$ cat src/rtl/regfile_pkg.sv
// regfile_pkg: shared ROB sizing constants and ROB entry type encodings
package regfile_pkg;
  localparam int ROB_WIDTH = 4;
  localparam int ROB_SIZE = 2 ** ROB_WIDTH;
  localparam int REG_NUM = 32;
  typedef enum logic [1:0] {BR, ST, JALR, RG} rob_type_t;
endpackage

$ cat src/rtl/regfile_operand.sv
// regfile_operand: one source lookup (rs, busy/tag/value of rs, commit bypass, ROB search result) -> ready, val
module regfile_operand
  import regfile_pkg::*;
#(
  parameter int RW = ROB_WIDTH
) (
  input  logic [4:0]    rs,
  input  logic          busy,
  input  logic [RW-1:0] tag,
  input  logic [31:0]   reg_val,
  input  logic          commit_ready,
  input  logic [RW-1:0] commit_rob_id,
  input  logic [31:0]   commit_val,
  input  logic          search_ready,
  input  logic [31:0]   search_val,
  output logic          ready,
  output logic [31:0]   val
);
  logic zero, byp;
  always_comb begin
    zero = rs == 5'd0;
    byp = commit_ready && commit_rob_id == tag;
    ready = zero || !busy || byp || search_ready;
    val = zero ? 32'd0 : !busy ? reg_val : byp ? commit_val : search_val;
  end
endmodule

$ cat src/rtl/regfile.sv
// regfile: renamed register file (clk_in, async active-low rst_in, rdy_in stall, clear flush, dec_* issue, rs*_ lookups, search_* ROB ports, commit_* writes)
module regfile
  import regfile_pkg::*;
#(
  parameter int ROB_W = ROB_WIDTH
) (
  input  logic             clk_in,
  input  logic             rst_in,
  input  logic             rdy_in,
  input  logic             clear,
  input  logic             dec_ready,
  input  logic [4:0]       dec_rd,
  input  logic [ROB_W-1:0] dec_rob_id,
  input  logic [4:0]       dec_rs1,
  input  logic [4:0]       dec_rs2,
  output logic             rs1_ready,
  output logic             rs2_ready,
  output logic [31:0]      rs1_val,
  output logic [31:0]      rs2_val,
  output logic [ROB_W-1:0] rs1_tag,
  output logic [ROB_W-1:0] rs2_tag,
  output logic [ROB_W-1:0] search_rob_id_1,
  output logic [ROB_W-1:0] search_rob_id_2,
  input  logic             search_ready_1,
  input  logic             search_ready_2,
  input  logic [31:0]      search_val_1,
  input  logic [31:0]      search_val_2,
  input  logic             commit_ready,
  input  logic [ROB_W-1:0] commit_rob_id,
  input  logic [4:0]       commit_reg_id,
  input  logic [31:0]      commit_val
);
  logic [31:0]      regs [REG_NUM];
  logic [ROB_W-1:0] tags [REG_NUM];
  logic [REG_NUM-1:0] busy;
  always_ff @(posedge clk_in or negedge rst_in) begin
    if (!rst_in) begin
      busy <= '0;
      for (int i = 0; i < REG_NUM; i++) begin
        regs[i] <= '0;
        tags[i] <= '0;
      end
    end else if (rdy_in) begin
      if (commit_ready && commit_reg_id != 5'd0) begin
        regs[commit_reg_id] <= commit_val;
        if (tags[commit_reg_id] == commit_rob_id) busy[commit_reg_id] <= 1'b0;
      end
      if (clear) begin
        busy <= '0;
        for (int i = 0; i < REG_NUM; i++) tags[i] <= '0;
      end else if (dec_ready && dec_rd != 5'd0) begin
        busy[dec_rd] <= 1'b1;
        tags[dec_rd] <= dec_rob_id;
      end
    end
  end
  assign rs1_tag = tags[dec_rs1];
  assign rs2_tag = tags[dec_rs2];
  assign search_rob_id_1 = tags[dec_rs1];
  assign search_rob_id_2 = tags[dec_rs2];
  regfile_operand #(.RW(ROB_W)) u_rs1 (
    .rs(dec_rs1), .busy(busy[dec_rs1]), .tag(tags[dec_rs1]), .reg_val(regs[dec_rs1]),
    .commit_ready(commit_ready), .commit_rob_id(commit_rob_id), .commit_val(commit_val),
    .search_ready(search_ready_1), .search_val(search_val_1), .ready(rs1_ready), .val(rs1_val)
  );
  regfile_operand #(.RW(ROB_W)) u_rs2 (
    .rs(dec_rs2), .busy(busy[dec_rs2]), .tag(tags[dec_rs2]), .reg_val(regs[dec_rs2]),
    .commit_ready(commit_ready), .commit_rob_id(commit_rob_id), .commit_val(commit_val),
    .search_ready(search_ready_2), .search_val(search_val_2), .ready(rs2_ready), .val(rs2_val)
  );
endmodule

$ cat config.mk
export PLATFORM = asap7
export DESIGN_NAME = regfile
export DESIGN_NICKNAME = d
export VERILOG_FILES = /design/src/rtl/regfile_pkg.sv /design/src/rtl/regfile_operand.sv /design/src/rtl/regfile.sv
export SDC_FILE = /design/constraint.sdc
export NUM_CORES = 2
export LEC_CHECK = 0
export ABC_AREA = 0
export BUFFER_PORTS_ARGS = -buffer_cell BUFx2_ASAP7_75t_R
export CAP_MARGIN = 5
export CORE_MARGIN = 1
export CORE_UTILIZATION = 30
export CORNER = TC
export DETAILED_ROUTE_END_ITERATION = 7
export GPL_TIMING_DRIVEN = 0
export HOLD_SLACK_MARGIN = 15.0
export SYNTH_ARGS = -nofsm -noshare
export SYNTH_HDL_FRONTEND = slang
export SYNTH_SLANG_ARGS = --single-unit
$ cat constraint.sdc
# times in ps, capacitances in fF
create_clock -name clk_in -period 660 [get_ports clk_in]
set_clock_uncertainty 20 [all_clocks]
set_input_delay 66 -clock clk_in [delete_from_list [all_inputs] [get_ports clk_in]]
set_output_delay 66 -clock clk_in [all_outputs]
set_load 0.5 [all_outputs]
### Word level (Yosys, flattened, before mapping)

Cells that the tools add are included.

* input port bits: 132
* flip-flop bits (word level): 1184
* logic and storage cells: 152
* output and inout port bits: 82

* equal/unequal tests: 3
* reduce and logical (&&, ||, !) cells: 23
* multiplexer cells: 42
* magnitude comparators: 12
* bitwise operators: 7

Operator list (number)
* bitwise mux 1024 bit: 1
* 2-to-1 mux 32 bit: 16
* binary-select mux 32 bit (select 5 bit): 2
* 2-to-1 mux 128 bit: 2
* demux 32 bit (select 5 bit): 1
* bitwise mux 128 bit: 1
* binary-select mux 4 bit (select 5 bit): 3
* bitwise AND 32 bit: 1
* inverter 32 bit: 1
* OR 32 bit: 1
* 2-to-1 mux 4 bit: 7
* greater-or-equal comparator 6 bit (second input constant): 4
* < comparator 5 x 6 -> 1 bit (second input constant): 4
* inverter 5 -> 6 bit: 4
* demux 4 bit (select 5 bit): 1
* == test 4 bit: 3
* < comparator 6 x 1 -> 1 bit (second input constant): 2
* binary-select mux 1 bit (select 5 bit): 2
* demux 1 bit (select 5 bit): 2
* greater-or-equal comparator 5 x 1 -> 1 bit (second input constant): 2
* logical NOT 5 bit: 2
* nonzero test 5 bit: 2
* logical AND 1 bit: 8
* logical OR 1 bit: 6
* other kinds (4): 9

### Depth between registers and ports, before layout

* depth in word-level cells: 12
* depth in mapped cells: 14
* depth with buffers taken out: 9

### Modules after synthesis

From an unflattened synthesis, not the netlist that was laid out.

* cell total of the unflattened synthesis: 9097
* area total of the unflattened synthesis: 1143.276 µm²

By module, submodules not included
* regfile: seq. area each 436.700 µm², times used 1, cells each 8753, area each 1109.538 µm²
* regfile_operand: seq. area each 0.000 µm², times used 2, cells each 172, area each 16.869 µm²

### Worst setup path before layout

OpenSTA, ideal clock, no wires.

* path type: input port to output port
* start point: input dec_rs2[1]
* end point: output rs2_val[22]
* arrival time: 429.4 ps
* required time: 574.0 ps
* slack: 144.6 ps
* path buffers: 7
* cell stages on the path: 13
* path through: BUFx6f > BUFx3 > BUFx3 > BUFx3 > BUFx2 > BUFx2 > BUFx2 > OA211x2 > OR3x1 > OA211x2 > OAI22x1 > NAND2x1 > OA211x2

* longest elaborated chain between the ends: 9
* elaborated cells on any way between the ends: 15
* classes of those cells: eq/ne: 1; mux: 11; bitwise: 1; reduce/logical: 2

RTL lines
* start, declared: RTL line regfile.sv:15 `input logic [4:0] dec_rs2,`
* inverter 5 -> 6 bit (not written as such): RTL line regfile.sv:67 `.rs(dec_rs2), .busy(busy[dec_rs2]), .tag(tags[dec_rs2]), .reg_val(regs[dec_rs2]),`
* binary-select mux 4 bit (select 5 bit): RTL line regfile.sv:67
* 2-to-1 mux 4 bit (not written as such) (2 in a row): RTL line regfile.sv:67
* == test 4 bit: RTL line regfile_operand.sv:22 `byp = commit_ready && commit_rob_id == tag;`
* logical AND 1 bit: RTL line regfile_operand.sv:22
* 2-to-1 mux 32 bit (2 in a row): RTL line regfile_operand.sv:24 `val = zero ? 32'd0 : !busy ? reg_val : byp ? commit_val : search_val;`
* 2-to-1 mux 32 bit *: RTL line regfile_operand.sv:24
* end, declared: RTL line regfile.sv:19 `output logic [31:0] rs2_val,`

Every way passes the cells marked *; elsewhere a longest branch is shown, timed or not. The select of a mux whose other input is x is not followed.

### Worst setup path in the final report

* start point: input dec_rs2[2]
* end point: output rs2_val[30]

Same word-level chain as after synthesis.

==> metrics.log <==
[metrics] Pre-antenna DRT Iters: 6
[metrics] Fmax: 1390 MHz
[metrics] Arr. time, crit path: 633 ps
[metrics] final slew viol count: 0
[metrics] Yosys top cell area share: 0.391
[metrics] class of the tightest hold or removal check: in2async
[metrics] clock latency on the worst-skew pair: 111 ps
[metrics] all-layer global routing usage: 0.171
[metrics] minimum setup slack among reg-to-reg paths: 148 ps
[metrics] number of H-tree branching levels: 3
[metrics] Total Routed Length: 60000 um
[metrics] share of the yosys chip area belonging to registers: 0.391
[metrics] register bit total from synthesis: 1152
[metrics] Sinks on Clock Net: 1152
[metrics] Worst Tran Pin Value: 289 ps
[metrics] crit path cell chain: BUFx2 > BUFx2 > BUFx2 > BUFx2 > BUFx2 > OR4x1 > BUFx2 > OA211x2 > BUFx3
[metrics] share of post-route cells with drive strength above 1: 0.273
[metrics] TritonCTS clock tree: done
[metrics] DR WL M3: 24200 um
[metrics] final setup fails: 65
[metrics] Via Count: 112000
[metrics] Post-Syn Instances: 8850
[metrics] initial core utilization: 0.302
[metrics] area of the mapped netlist: 1120 um2
[metrics] number of placed cells counting well taps: 10900
[metrics] total die area: 3970 um2
[metrics] Crit Path Max Fanout: 10
[metrics] kind of end point of the critical path: output pin
[metrics] number of global-route vias before repair: 84000
[metrics] delay-heaviest family, CP: buffers and inverters
[metrics] leading post-synthesis cells by instance count: AO21x1, OA211x2, DFFASRHQNx1, NAND2x1, NOR2x1
[metrics] post-synthesis area per instance: 0.126 um2
[metrics] ratio of total power to cell area: 5490 nW/um2
[metrics] floorplan die width: 63.0 um
[metrics] number of vias per cell after detailed routing: 9.98
[metrics] total global routing overflow: 0
[metrics] placed instance area: 1210 um2
[metrics] cell repeated most along the worst path: BUFx2
[metrics] layout overhead on the synthesized area: 13.8%
[metrics] first-pass GRT wire length: 74800 um
[metrics] final core occ: 0.343
[metrics] Min Clock Period, post-route: 719 ps
[metrics] RSZ-0062 raised after global routing: true
[metrics] share of the clock period used by the worst path after layout: 1.09
[metrics] Worst Path Required: 574 ps
[metrics] antenna diode count: 0
[metrics] maximum number of pins on one net before global-route repair: 94
[metrics] Placement Rows: 225
[metrics] Hold Violations, Final: 0
[metrics] DRT iter0 DRCs: 4406
[metrics] cell type with the highest aggregate area in the netlist: DFFASRHQNx1
[metrics] Cell Count, Final, Fillers Out: 11200
[metrics] result of the run: finished with violations
[metrics] sum of M4 wire segment lengths after detailed routing: 13800 um
[metrics] final design area excluding fillers: 1270 um2
[metrics] startpoint-to-endpoint class of the critical path: in2out
[metrics] violated checks: setup timing
[metrics] ranking of synthesized cells by area: DFFASRHQNx1, OA211x2, AO21x1
[metrics] library cell contributing the largest single delay on the critical path: OR4x1
[metrics] Detailed Place HPWL: 43900 um
[metrics] smallest hold slack: 31.9 ps
[metrics] dominant register cell in the synthesized netlist: DFFASRHQNx1
[metrics] count of max-cap constraint violations: 0
[metrics] antenna-violating nets left: 0
[metrics] Layout fillers: 18200
[metrics] crit path launch: dec_rs2[2]
[metrics] cts bufs inserted: 70
[metrics] Netlist cell types: 38
[metrics] gpl congestion: 0.794
[metrics] cell leakage power: 889 nW
[metrics] average wire per standard cell: 5.34 um
[metrics] Worst Slack Setup Final: -59.4 ps
[metrics] power after layout: 6.98 mW
[metrics] clock root cell: BUFx16f
[metrics] clock tree buffer depth: 3
[metrics] number of buffer cells added on primary ports: 201
[metrics] warning count from the yosys run: 1
[metrics] delay of the slowest cell on the worst path: 83 ps
[metrics] clock transition at the registers of the reported paths: 15 ps
[metrics] largest voltage drop on the vdd net: 0.00313 V
[metrics] wire length the detailed router placed on M2: 16300 um
[metrics] worst r2r src: tags[37]$_DFFE_PN0P_
[metrics] top-count cell post-synth: AO21x1
[metrics] nets@finish: 10600
[metrics] share of flip-flops with an asynchronous set or reset: 1.00
[metrics] top-level I/O count: 214
[metrics] area of the core region: 3700 um2
[metrics] DRC violation count after routing: 0
[metrics] crit path buf inv count: 7
[metrics] relative slew slack: 0.0955
[metrics] height of the die: 63.0 um
[metrics] startpoint class of the critical path: input port
## tightest hold or removal path: cells and delay by family
family	cells	cell delay, ps
buffers and inverters	6	120
## placed cells by master (no fill, tap or decap), drive strengths merged, types with 3 or more instances in the layout
master	instances
BUF	1407
AO21	1373
OA211	1155
DFFASRHQN	1152
TIEHI	1152
NAND2	1150
NOR2	1138
INV	700
OR3	542
AND3	232
AND2	157
OAI22	69
AO32	61
OA21	58
OR4	45
AO221	23
OAI21	23
AND4	21
AOI211	16
OR2	11
XNOR2	11
CKINVDC	10
AOI21	7
AOI22	6
AND5	6
XOR2	5
OR5	5
AO222	4
AO33	3
## through the flow
stage / worst slack, ps / TNS [ps]
finish: -59.4 / -1951
global route: -39.3 / -1464
CTS: -31.3 / -1152
detailed placement: -52.8 / -1848
global placement: -1895 / -1937670
floorplan: 145 / 0
## final cells by class
cell class,count,area [um2],share of cell area
multi-input combinational,6128,586,0.461
sequential,1152,437,0.343
buffer,888,68.8,0.0541
tie,1152,50.4,0.0396
timing repair buffer,428,40.7,0.0320
clock buffer,91,33.4,0.0263
inverter,677,29.7,0.0234
tap,677,19.7,0.0155
clock inverter,33,6.09,0.00479
## metal layers
layer	global-route usage	up-vias	part of all wire
M1	-	32400	-
M6	0.00872	29	0.015
M7	0.00149	-	0.0012
M4	0.138	2716	0.23
M2	0.342	60800	0.27
M5	0.0758	550	0.078
M3	0.294	15700	0.40
## final timing paths
kind	end	cells after the start
hold / removal	tags[108]$_DFFE_PN0P_	6
setup / recovery	rs2_val[30]	9
hold reg to reg	tags[87]$_DFFE_PN0P_	1
max in group asynchronous	regs[655]$_DFFE_PN0P_	10
min in group clk_in	regs[964]$_DFFE_PN0P_	5
setup reg to reg	busy[22]$_DFFE_PN0P_	11
## flip-flops by register name, summed over array words and instances (netlist names)
signal,count
regs,992
tags,128
busy,32
## cell families (layout without fill, tap and decap cells)
kind of cell,Yosys count,count (layout),synth area share
other cells,1,1152,0.0000391
flops,1152,1152,0.391
buf+inv,1569,2117,0.0864
compound gates,2804,2804,0.260
xor+xnor,16,16,0.00230
simple gates,3308,3308,0.260
## power breakdown
part	leakage (nW)	total (mW)	internal [mW]	switching (mW)
combinational	616	2.22	1.06	1.16
clock	59.4	2.05	1.18	0.870
sequential	214	2.72	2.29	0.425
total	889	6.98	4.53	2.46
## timing repair
action                                  in CTS  in global routing
hold buffers                               137                  0
endpoints found under the setup margin      66                 65
hold endpoints to repair                   733                  0
pin swaps                                   23                 27
cloned                                       2                  0
setup buffers                               58                 15
Note: power is estimated with default switching activity, not from simulation.
